[config.mk]
export PLATFORM = asap7
export DESIGN_NAME = apb_master
export DESIGN_NICKNAME = d
export VERILOG_FILES = /design/src/rtl/apb_master.sv
export SDC_FILE = /design/constraint.sdc
export NUM_CORES = 1
export LEC_CHECK = 0
export BUFFER_PORTS_ARGS = -buffer_cell BUFx2_ASAP7_75t_R
export CORE_MARGIN = 1.5
export CORE_UTILIZATION = 25
export CORNER = TC
export CTS_BUF_LIST = BUFx2_ASAP7_75t_R BUFx4_ASAP7_75t_R BUFx8_ASAP7_75t_R
export DETAILED_ROUTE_END_ITERATION = 8
export PLACE_DENSITY = 0.54
export REMOVE_ABC_BUFFERS = 1
export SETUP_SLACK_MARGIN = 30.0
export SYNTH_ARGS = -nofsm -noshare
export SYNTH_HDL_FRONTEND = slang
export SYNTH_SLANG_ARGS = --single-unit
export TNS_END_PERCENT = 30
[constraint.sdc]
# times in ps, capacitances in fF
create_clock -name pclk -period 430 [get_ports pclk]
set_input_delay 64.5 -clock pclk [delete_from_list [all_inputs] [get_ports pclk]]
set_output_delay 64.5 -clock pclk [all_outputs]
set_load 2 [all_outputs]
[src/rtl/apb_master.sv]
// APB requester: turns a valid/ready command into one APB SETUP/ACCESS transfer and returns a
// single-cycle response pulse, aborting with a timeout when the slave never asserts pready.
module apb_master #(
    parameter int unsigned ADDR_W  = 8,
    parameter int unsigned DATA_W  = 8,
    parameter int unsigned TIMEOUT = 15
) (
    input  logic              pclk,
    input  logic              preset_n,
    input  logic              cmd_valid,
    output logic              cmd_ready,
    input  logic              cmd_write,
    input  logic [ADDR_W-1:0] cmd_addr,
    input  logic [DATA_W-1:0] cmd_wdata,
    output logic              rsp_valid,
    output logic [DATA_W-1:0] rsp_rdata,
    output logic              rsp_err,
    output logic              rsp_timeout,
    output logic              psel,
    output logic              penable,
    output logic              pwrite,
    output logic [ADDR_W-1:0] paddr,
    output logic [DATA_W-1:0] pwdata,
    input  logic [DATA_W-1:0] prdata,
    input  logic              pready,
    input  logic              pslverr
);

    localparam int unsigned CntW = (TIMEOUT > 0) ? $clog2(TIMEOUT + 1) : 1;
    localparam logic [CntW-1:0] CntLast = (TIMEOUT > 0) ? CntW'(TIMEOUT - 1) : '0;

    typedef enum logic [1:0] {StIdle, StSetup, StAccess} state_e;

    state_e          state_q;
    logic [CntW-1:0] wait_cnt_q;
    logic            timeout_hit;

    always_comb begin
        timeout_hit = (TIMEOUT != 0) && (wait_cnt_q == CntLast);
    end

    always_ff @(posedge pclk or negedge preset_n) begin
        if (!preset_n) begin
            state_q     <= StIdle;
            wait_cnt_q  <= '0;
            cmd_ready   <= 1'b0;
            psel        <= 1'b0;
            penable     <= 1'b0;
            pwrite      <= 1'b0;
            paddr       <= '0;
            pwdata      <= '0;
            rsp_valid   <= 1'b0;
            rsp_rdata   <= '0;
            rsp_err     <= 1'b0;
            rsp_timeout <= 1'b0;
        end else begin
            rsp_valid   <= 1'b0;
            rsp_err     <= 1'b0;
            rsp_timeout <= 1'b0;
            case (state_q)
                StIdle: begin
                    cmd_ready <= 1'b1;
                    psel      <= 1'b0;
                    penable   <= 1'b0;
                    // cmd_ready is itself registered, so the first edge after reset never accepts
                    if (cmd_valid && cmd_ready) begin
                        pwrite    <= cmd_write;
                        paddr     <= cmd_addr;
                        pwdata    <= cmd_wdata;
                        psel      <= 1'b1;
                        cmd_ready <= 1'b0;
                        state_q   <= StSetup;
                    end
                end
                StSetup: begin
                    penable    <= 1'b1;
                    wait_cnt_q <= '0;
                    state_q    <= StAccess;
                end
                StAccess: begin
                    if (pready) begin
                        psel      <= 1'b0;
                        penable   <= 1'b0;
                        cmd_ready <= 1'b1;
                        rsp_valid <= 1'b1;
                        rsp_err   <= pslverr;
                        rsp_rdata <= pwrite ? '0 : prdata;
                        state_q   <= StIdle;
                    end else if (timeout_hit) begin
                        psel        <= 1'b0;
                        penable     <= 1'b0;
                        cmd_ready   <= 1'b1;
                        rsp_valid   <= 1'b1;
                        rsp_err     <= 1'b1;
                        rsp_timeout <= 1'b1;
                        rsp_rdata   <= '0;
                        state_q     <= StIdle;
                    end else begin
                        wait_cnt_q <= wait_cnt_q + 1'b1;
                    end
                end
                default: begin
                    psel      <= 1'b0;
                    penable   <= 1'b0;
                    cmd_ready <= 1'b0;
                    state_q   <= StIdle;
                end
            endcase
        end
    end

endmodule
* Word level (Yosys, flattened, before mapping)
Cells that the tools add are included.
W data, S select, Z words.
** Word-level totals
- Bits in writable memories :: 0
- Flip-flop bits (word level) :: 37
- Bits in read-only memories :: 0
- Word-level logic and storage cells :: 56
- Input port bits :: 30
- Bits in latches :: 0
- Memories kept :: 0
- Output and inout port bits :: 31
** Operators by class
- Reductions and logical operators :: 9
- Muxes and demuxes :: 26
- Magnitude comparators :: 0
- Div/mod/pow operators :: 0
- Bitwise operators :: 1
- Add/subtract/negate cells :: 1
- Shift operators :: 0
- Multipliers :: 0
- Equality and inequality tests :: 7
** Operators with widths (count)
- $mux W8 :: 3
- $mux W1 :: 13
- $mux W4 :: 2
- $pmux W4 S2 :: 1
- $reduce_and A2 Y1 :: 4
- $mux W2 :: 3
- $ne A2 B2 Y1 const B :: 3
- $pmux W1 S3 :: 2
- $pmux W2 S3 :: 1
- $add A4 B1 Y4 const B :: 1
- $eq A4 B4 Y1 const B :: 1
- $reduce_bool A2 Y1 :: 2
- $ne A3 B3 Y1 const B :: 1
- $reduce_and A3 Y1 :: 1
- $eq A2 B1 Y1 const B :: 1
- $eq A2 B2 Y1 const B :: 1
- $logic_not A2 Y1 :: 1
- $pmux W1 S2 :: 1
- $logic_and A1 B1 Y1 :: 1
- $not A1 Y1 :: 1

* Depth between registers and ports, before layout
Gate-level depths: netlist (run 1).
- Depth after elaboration :: 4
- Gate-level depth with buffers :: 7
- Mapped depth without buffers :: 5

* Worst setup path after synthesis (run 1)
No wires, ideal clock.
- Kind :: flip-flop to flip-flop
- Start :: register state_q[1]
- End :: register wait_cnt_q[3]
- Library setup time :: 18.8 ps
- Slack :: 211.5 ps
- Stages on the path, launching flop included :: 5
- Arrival :: 199.7 ps
- Buffers on the path :: 0
- Data required time :: 411.2 ps
- Clock period less this slack :: 218.5 ps
- Cells stage by stage :: DFFASRHQNx1 -> INVx1 -> NAND2x1 -> OA21x2 -> OA21x2
** On the way
- Cells in the longest elaborated chain, start to end :: 3
- Elaborated cells on any way between the ends :: 7
- Those cells by class :: 4 x eq/ne; 1 x mux; 2 x reduce/logical
** RTL lines
- start, declared :: line 34 : state_e state_q;
- start signal, assigned :: line 44 : state_q <= StIdle;
- start signal, assigned :: line 72 : state_q <= StSetup;
- start signal, assigned :: line 78 : state_q <= StAccess;
- $eq A2 B2 Y1 or $eq A2 B1 Y1 (tied branches) :: line 60 : case (state_q)
- $ne A2 B2 Y1 (no source line) or $reduce_bool A2 Y1 (tied branches)
- $reduce_and A3 Y1 (no source line)
- end signal, assigned :: line 99 : wait_cnt_q <= wait_cnt_q + 1'b1;
- end, declared :: line 35 : logic [CntW-1:0] wait_cnt_q;
Parallel ways exist; a longest one is shown, timed or not.
A chain may end at the register's enable or synchronous reset.

* Worst setup path after layout (run 1)
- Start :: register state_q[0]
- End :: register pwdata[4]
** On the way
- Cells in the longest elaborated chain, start to end :: 2
** RTL lines
- $logic_not A2 Y1 :: line 60
- $reduce_and A2 Y1 (no source line)
- end signal, assigned :: line 69 : pwdata <= cmd_wdata;
- end, declared :: line 23 : output logic [DATA_W-1:0] pwdata,
No other way between the ends.

==> results.toml, run 1 <==
[outcome]
outcome = "finished, final reports clean"

[floorplanning]
row_count = 36
die_h_um = 13.1
ios = 61
die_width_um = 13.1
start_util = 0.261
coreArea_um2 = 97.6
die_area_um2 = 172

[setup_path]
critPathLaunch = "state_q[0]$_DFFE_PN0P_"
startpoint_type = "flip-flop"
crit_chain = "NAND2x2 > OR3x2 > INVx5 > AND2x2 > AO21x1"
worstPathArrival_ps = 321
crit_fanout = 20
r2r-start = "state_q[0]$_DFFE_PN0P_"
worst_ep_required_time_ps = 467
r2r_slack_ps = 146
worstSetupEndpointType = "flip-flop"
crit_slowest_cell = "DFFASRHQNx1"
rr_worst_depth = 5
crit_buf_inv = 1
critical_path_class = "reg2reg"
critPathMaxStageDelay_ps = 97
cp_top_family = "simple AND/OR/NAND/NOR gates"
r2r-end = "pwdata[4]$_DFFE_PN0P_"

[final_layout]
area_growth_pct = 30.0
antenna_cells = 0
drive_above_1_share = 0.402
final_nets = 295
fin_util = 0.339
layout_commonest_cell = "BUFx2"
mostFrequentLayoutCells = "66 x BUFx2, 41 x INVx1, 37 x DFFASRHQNx1, 37 x TIEHIx1, 12 x AO21x1"
final.fill_count = 487
finalNonFillerCells = 338

[drt]
drc = 0
drt-total-wl_um = 510
vias_per_cell = 5.09
vias = 1721
drtIter0Drc = 60
wl_per_cell_um = 1.51
antenna_left = 0
firstDrtPassIters = 4

[pwr]
swShare = 0.377
finalPower_uw = 426
powerDensity_mw_per_mm2 = 12900
p_clk_frac = 0.114
power.internal_uw = 266
leakagePower_uw = 0.0212
seq_power_share = 0.407
power.share.combinational = 0.480
p_sw_uw = 161
ir_worst_vdd_uv = 2950

[sta]
tightest_slew_ps = 164
drv_slew = 0
fmax_mhz = 3520
hold_viol = 0
setup-tns-final_ps = 0
slew_headroom = 0.488
fin_crit_ps = 284
rsz0062_at_grt = "no"
setup_viol = 0
skew_ps = 4.83
finalCritPeriodShare = 0.660

[place]
hpwl_um = 392
dp_cells = 330
placement.io_buffers = 60
gp_congestion = 0.514

[hold_path]
hold_class = "in2reg"
worstHoldPathCells = 2
hold_start = "prdata[4]"
holdPathEnd = "rsp_rdata[4]$_DFFE_PN0P_"

[synth]
synth.distinct_cells = 25
postSynthCellCount = 168
ys_seq_area_frac = 0.550
syn_avg_cell_area_um2 = 0.152
synth_area_um2 = 25.5
ys_warn_count = 1
synth_seq_cells = 37

[global_route]
grt_overflow = 0
grt_pass1_wl_um = 809
grt_pass1_vias = 1619
grt_max_degree = 38
gr-usage-all-layers = 0.0368

[clocking]
cts_buffers = 5
htreeDepth = 2
cts.clk_slew.worst_paths_ps = 34
clock-root-buffer = "BUFx2"
cts_buffer_depth = 2
clock_latency_ps = 52
holdBufCountCts = 0
cts_resized = 0
cts.sinks = 37
cts_tree = "done"
postCtsSetupRepairBufs = 0

[run]
maxCapViolCount = 0
==> per-stage QoR <==
step	hold slack (ps)	area (um^2)	setup slack [ps]
after floorplan	43.3	26.1	174
after global placement	57.6	32.6	154
after detailed placement	57.6	32.6	150
after CTS	25.0	33.1	146
after global routing	20.4	33.1	136
final	26.0	33.1	146
==> routing by layer <==
layer	vias to the layer above	GRT usage	wire, um
M7	-	0	0
M6	0	0	0
M5	0	0.00824	17
M4	23	0.0252	63
M3	90	0.0639	211
M2	932	0.0847	217
M1	676	-	-
==> flip-flops by register name, summed over array words and instances (netlist names) <==
register	flops
paddr	8
pwdata	8
rsp_rdata	8
wait_cnt_q	4
state_q	2
cmd_ready	1
penable	1
psel	1
pwrite	1
rsp_err	1
rsp_timeout	1
rsp_valid	1
==> power by group through the flow <==
stage               Combinational [uW]  Clock, uW  Sequential, uW
floorplan                          144          0             174
global placement                   208          0             176
detailed placement                 208          0             177
CTS                                208       49.8             174
global route                       218       53.1             176
finish                             204       48.5             173
==> cells by family after synthesis <==
group | count (synthesis) | share of synthesized area
buffers and inverters | 48 | 0.112
flip-flops | 37 | 0.550
AND/OR/NAND/NOR | 43 | 0.171
other | 1 | 0.00172
AO/OA/AOI/OAI | 39 | 0.165
==> worst register-to-register path, stage delays in order, from the launching register on <==
cell and delay [ps]:
DFFASRHQNx1 97, NAND2x2 16, OR3x2 70, INVx5 38, AND2x2 33, AO21x1 15
==> worst max-delay path by stage <==
stage	to	slack, ps	cells after the start
6_report	pwdata[4]$_DFFE_PN0P_	146	5
5_1_grt	pwdata[3]$_DFFE_PN0P_	136	5
4_1_cts	pwdata[4]$_DFFE_PN0P_	146	5
3_5_place_dp	pwdata[6]$_DFFE_PN0P_	150	5
3_3_place_gp	paddr[0]$_DFFE_PN0P_	154	5
2_1_floorplan	paddr[0]$_DFFE_PN0P_	174	5
==> synth_stat cells, drive strengths merged <==
cell type  number  area [um^2]
OR3             8        0.714
AND2           17         1.95
OA211           1        0.117
AO22            8         1.05
NOR2            3        0.262
OR4             2        0.204
INV            42         1.90
AO21           21         1.97
OA21            6        0.612
AO31            1        0.233
DFFASRHQN      37         14.0
OAI21           2        0.233
NAND2           7        0.671
OR2             2        0.204
TIEHI           1       0.0437
AND3            4        0.350
BUF             6        0.962
==> final cells by class <==
type / count / area (um^2) / share of cell area
Clock buffer: 6 / 0.437 / 0.0132
Clock inverter: 2 / 0.117 / 0.00352
Inverter: 42 / 1.90 / 0.0572
Multi-Input combinational cell: 82 / 8.57 / 0.259
Sequential cell: 37 / 14.0 / 0.423
Tap cell: 72 / 2.10 / 0.0634
Tie cell: 37 / 1.62 / 0.0488
Timing Repair Buffer: 60 / 4.37 / 0.132
Power figures use the tool's default switching activity.
==> run 2, diff against run 1 <==
Settings changed: ABC_AREA from default to 1.
Clock period 430 ps to 270 ps, I/O delays scaled along.
==> results.toml, run 2 <==
[synth]
synthTopCellsByArea = "DFFASRHQNx1 52%, OAI21x1 13%, NAND2x1 8.1%"
synth_seq_cells = 37
synth_largest_area_cell = "DFFASRHQNx1"
async_reset_ff_frac = 1.00
yosys_most_used_dff = "DFFASRHQNx1"
synth_compound_area_frac = 0.175
syn_avg_cell_area_um2 = 0.147
ys_seq_area_frac = 0.520
ys_warn_count = 1
synth.most_common_cell = "INVx1"
yosys-top-cells-count = "42 x INVx1, 37 x DFFASRHQNx1, 31 x OAI21x1"
synthAdderAreaFrac = 0
synth-simple-area-share = 0.194
postSynthCellCount = 184
synth_xor_area_frac = 0
synth_comb_area_leader = "simple AND/OR/NAND/NOR gates"
synth.distinct_cells = 21
synth_top_area_frac = 0.520
synth_area_um2 = 27.0

[drt]
vias = 1857
firstDrtPassIters = 4
wl_per_cell_um = 1.40
antenna_left = 0
drtIter0Drc = 47
vias_per_cell = 4.90
drc = 0
drt-total-wl_um = 531

[clocking]
clock-root-buffer = "BUFx2"
cts_buffer_depth = 2
clock_latency_ps = 52
htreeDepth = 2
cts_buffers = 5
cts.clk_slew.worst_paths_ps = 36
cts.sinks = 37
cts_tree = "done"

[global_route]
grt_pass1_wl_um = 879
gr-usage-all-layers = 0.0376
grt_pass1_vias = 1904
grt_max_degree = 38
grt_overflow = 0

[run]
maxCapViolCount = 0

[setup_path]
startpoint_type = "flip-flop"
worstPathArrival_ps = 269
crit_fanout = 9
worstSetupEndpointType = "flip-flop"
critical_path_class = "reg2reg"
worst_ep_required_time_ps = 302

[place]
hpwl_um = 405
placement.io_buffers = 60
gp_congestion = 0.511

[floorplanning]
ios = 61
start_util = 0.254
die_h_um = 13.4
row_count = 38
die_width_um = 13.4
die_area_um2 = 179
coreArea_um2 = 106

[sta]
slew_headroom = 0.487
hold_viol = 0
rsz0062_at_grt = "yes"
tightest_slew_ps = 164
fin_crit_ps = 237
skew_ps = 5.08
fmax_mhz = 4230
setup-tns-final_ps = 0
drv_slew = 0
setup_viol = 0
finalCritPeriodShare = 0.876

[final_layout]
layout_commonest_cell = "BUFx2"
mostFrequentLayoutCells = "82 x BUFx2, 41 x INVx1, 37 x DFFASRHQNx1, 37 x TIEHIx1, 31 x OAI21x1"
final.fill_count = 572
antenna_cells = 0
reg_top3 = "paddr (8), pwdata (8), rsp_rdata (8)"
drive_above_1_share = 0.353
area_growth_pct = 36.0
final_nets = 333
fin_util = 0.345

[pwr]
seq_power_share = 0.412
p_sw_uw = 318
swShare = 0.440
powerDensity_mw_per_mm2 = 19700
p_clk_frac = 0.109
leakagePower_uw = 0.0231
ir_worst_vdd_uv = 3890
power.internal_uw = 405
power.share.combinational = 0.479

[hold_path]
hold_class = "in2reg"

[outcome]
outcome = "finished, final reports clean"
## run 2: changes by cell type in the layout (fill, tap and decap cells not counted), moves of 4 or more
| cell | change |
|---|---|
| OR4x1 | +6 |
| AND2x2 | -9 |
| AO21x2 | -9 |
| BUFx2 | +16 |
| NAND2x1 | +19 |
| AOI21x1 | +4 |
| OA21x2 | -5 |
| NOR2x2 | +6 |
| AND2x4 | -8 |
| BUFx3 | +4 |
| AO21x1 | -8 |
| OAI21x1 | +29 |
| OR3x1 | -7 |
| AO22x1 | -8 |
## run 2: power by group through the flow
stage	Clock, uW	Combinational, uW	Sequential, uW
finish	78.7	346	298
global route	86.3	371	303
CTS	83.7	346	302
detailed placement	0	337	308
global placement	0	335	307
floorplan	0	234	303
## run 2: worst paths after layout
| path | startpoint | end | slack, ps | cells after the start |
|---|---|---|---|---|
| worst max-delay path | state_q[0]$_DFFE_PN0P_ | cmd_ready$_DFFE_PN0P_ | 33 | 5 |
| worst min-delay path | cmd_write | pwrite$_DFFE_PN0P_ | 4 | 3 |
| worst max register to register | state_q[0]$_DFFE_PN0P_ | cmd_ready$_DFFE_PN0P_ | 33 | 5 |
| worst min register to register | rsp_rdata[4]$_DFFE_PN0P_ | rsp_rdata[4]$_DFFE_PN0P_ | 54 | 1 |
| max in group asynchronous | preset_n | pwdata[5]$_DFFE_PN0P_ | 223 | 1 |
| min in group asynchronous | preset_n | wait_cnt_q[3]$_DFFE_PN0P_ | 15 | 1 |
## run 2: cell type report
| type | instances | area, um^2 | area share |
|---|---|---|---|
| Inverter | 49 | 2.32 | 0.0631 |
| Timing Repair Buffer | 81 | 6.04 | 0.164 |
| Tie cell | 37 | 1.62 | 0.0441 |
| Tap cell | 76 | 2.22 | 0.0604 |
| Sequential cell | 37 | 14.0 | 0.382 |
| Multi-Input combinational cell | 92 | 9.96 | 0.271 |
| Clock buffer | 6 | 0.437 | 0.0119 |
| Clock inverter | 1 | 0.102 | 0.00278 |
## run 2: metal layers
metal / part of all wire / routed length [um] / GRT usage / vias up
M6: 0 / 0 / 0 / 0
M5: 0.064 / 34 / 0.0161 / 0
M7: 0 / 0 / 0 / -
M3: 0.45 / 241 / 0.0713 / 81
M4: 0.092 / 49 / 0.0232 / 30
M1: - / - / - / 758
M2: 0.39 / 206 / 0.0746 / 988
## run 2: metrics by stage
step           total power (uW)  instance area [um^2]  hold slack (ps)  setup WS [ps]  cells
2_1_floorplan               537                  27.9             19.3          -46.0    215
3_3_place_gp                643                  34.7             56.5           33.0    353
5_1_grt                     760                  36.7            0.296           22.8    379
3_5_place_dp                645                  34.7             56.8           30.7    353
4_1_cts                     732                  36.3            0.291           29.2    374
6_report                    722                  36.7             3.86           33.4    379
## run 2: repair_timing
item / 4_1_cts / 5_1_grt
resized for setup: 0 / 1
endpoints found under the setup margin: 4 / 7
hold endpoints to repair: 12 / 4
hold buffers: 12 / 4
setup buffers: 2 / 1
## run 2: cells by family (layout without fill, tap and decap cells)
kind of cell,Yosys count,after routing
DFF,37,37
buffers and inverters,54,137
and+or+nand+nor,51,51
AOI/OAI and AO/OA,41,41
other,1,37
## run 2: critical path, cell delays in order, from the launching register on
cell	delay, ps
DFFASRHQNx1	89
INVx2	25
NOR3x1	17
AOI21x1	50
NAND2x1	22
OAI21x1	11
==> run 3, diff against run 2 <==
==> constraint.sdc (replaced) <==
# times in ps, capacitances in fF
create_clock -name pclk -period 270 [get_ports pclk]
set_input_delay 67.5 -clock pclk [delete_from_list [all_inputs] [get_ports pclk]]
set_output_delay 67.5 -clock pclk [all_outputs]
set_load 2 [all_outputs]
==> results.toml, run 3 (synthesis results as in run 2) <==
[pwr]
ir_worst_vdd_uv = 3920
powerDensity_mw_per_mm2 = 20300
power.internal_uw = 408
seq_power_share = 0.414
finalPower_uw = 726
leakagePower_uw = 0.0223
p_clk_frac = 0.108
p_sw_uw = 318
power.share.combinational = 0.478
swShare = 0.438

[sta]
rsz0062_at_grt = "yes"
hold_viol = 0
finalCritPeriodShare = 0.872
setup_viol = 0
fin_crit_ps = 235
drv_slew = 0
skew_ps = 5.20
worst_slack_ps = 34.6
tightest_slew_ps = 165
fmax_mhz = 4250
slew_headroom = 0.485

[final_layout]
antenna_cells = 0
reg_top3 = "paddr (8), pwdata (8), rsp_rdata (8)"
mostFrequentLayoutCells = "66 x BUFx2, 41 x INVx1, 37 x DFFASRHQNx1, 37 x TIEHIx1, 31 x OAI21x1"
multiInputGateArea_um2 = 9.96
ff_latch_area_um2 = 14.0
layout_commonest_cell = "BUFx2"
finalNonFillerCells = 364
area_growth_pct = 32.3
final.fill_count = 572
drive_above_1_share = 0.319
final_nets = 318

[drt]
wl_per_cell_um = 1.42
drc = 0
vias = 1800
firstDrtPassIters = 4
drtIter0Drc = 34
vias_per_cell = 4.95
antenna_left = 0
drt-total-wl_um = 518

[global_route]
grt_pass1_vias = 1831
grt_max_degree = 38
gr-usage-all-layers = 0.0370
grt_overflow = 0
grt_pass1_wl_um = 857

[setup_path]
rr_worst_depth = 6
worstPathArrival_ps = 168
r2r-end = "rsp_rdata[2]$_DFFE_PN0P_"
worstSetupEndpointType = "output port"
critical_path_class = "reg2out"
crit_fanout = 3
r2r-start = "wait_cnt_q[1]$_DFFE_PN0P_"
startpoint_type = "flip-flop"
worst_ep_required_time_ps = 203
r2r_slack_ps = 35

[hold_path]
holdPathEnd = "paddr[0]$_DFFE_PN0P_"
hold_start = "cmd_addr[0]"
hold_class = "in2reg"
worstHoldPathCells = 3

[outcome]
outcome = "finished, final reports clean"

[clocking]
cts_tree = "done"
clock-root-buffer = "BUFx2"
cts.clk_slew.worst_paths_ps = 35
cts_buffers = 5
clock_latency_ps = 52
cts.sinks = 37
htreeDepth = 2
cts_buffer_depth = 2

[place]
placement.io_buffers = 60
dp_slack_ps = 30.7
gp_congestion = 0.511
hpwl_um = 405
dp_cells = 353

[floorplanning]
die_area_um2 = 179
ios = 61
row_count = 38
start_util = 0.254
die_width_um = 13.4
die_h_um = 13.4
coreArea_um2 = 106

[run]
maxCapViolCount = 0
## run 3: changes by cell type in the layout (fill, tap and decap cells not counted), sizes merged
cell  delta
BUF     -15
## run 3: critical path, stage by stage (launching register included)
cell and delay [ps]:
DFFASRHQNx1 77, INVx3 16, BUFx2 23
## run 3: area by class of cell
cell class | instances | share of cell area
Multi-Input combinational cell | 92 | 0.279
Inverter | 49 | 0.0650
Timing Repair Buffer | 66 | 0.141
Tie cell | 37 | 0.0453
Clock buffer | 6 | 0.0123
Clock inverter | 1 | 0.00286
Tap cell | 76 | 0.0621
Sequential cell | 37 | 0.393
## run 3: power by group through the flow
stage | Combinational [uW] | Clock (uW) | Sequential (uW)
floorplan | 234 | 0 | 303
CTS | 344 | 83.7 | 303
global route | 371 | 86.5 | 306
detailed placement | 337 | 0 | 308
finish | 347 | 78.2 | 300
global placement | 335 | 0 | 307
## run 3: per-stage QoR
step                      utilization  cell area, um^2  hold WS (ps)  TNS (ps)
after global routing            0.336             35.7          24.7         0
after global placement          0.326             34.7          56.5         0
after detailed placement        0.326             34.7          56.8         0
after floorplan                     -             27.9          46.3      -825
final                           0.336             35.7          29.3         0
after CTS                       0.333             35.5          24.2         0
## run 3: worst max-delay path by stage
stage                               from                        end  slack (ps)  depth (start not counted)
2_1_floorplan      cmd_ready$_DFFE_PN0P_           psel$_DFFE_PN0P_         -46                          3
3_3_place_gp   wait_cnt_q[0]$_DFFE_PN0P_      cmd_ready$_DFFE_PN0P_          33                          6
3_5_place_dp   wait_cnt_q[0]$_DFFE_PN0P_      cmd_ready$_DFFE_PN0P_          31                          6
4_1_cts        wait_cnt_q[0]$_DFFE_PN0P_  wait_cnt_q[3]$_DFFE_PN0P_          26                          6
5_1_grt        wait_cnt_q[1]$_DFFE_PN0P_   rsp_rdata[2]$_DFFE_PN0P_          26                          6
6_report           cmd_ready$_DFFE_PN0P_                  cmd_ready          35                          2
## run 3: repair_timing
action / 4_1_cts / 5_1_grt
resized for setup: 1 / 0
hold buffers: 0 / 0
endpoints found under the setup margin: 4 / 13
setup buffers: 2 / 2
pin swaps: 0 / 1
## run 3: per-layer routing
metal	GRT usage	wire length, um	vias up
M1	-	-	728
M6	0	0	0
M5	0.0161	34	0
M4	0.0245	53	32
M2	0.0748	203	957
M7	0	0	-
M3	0.0674	227	83
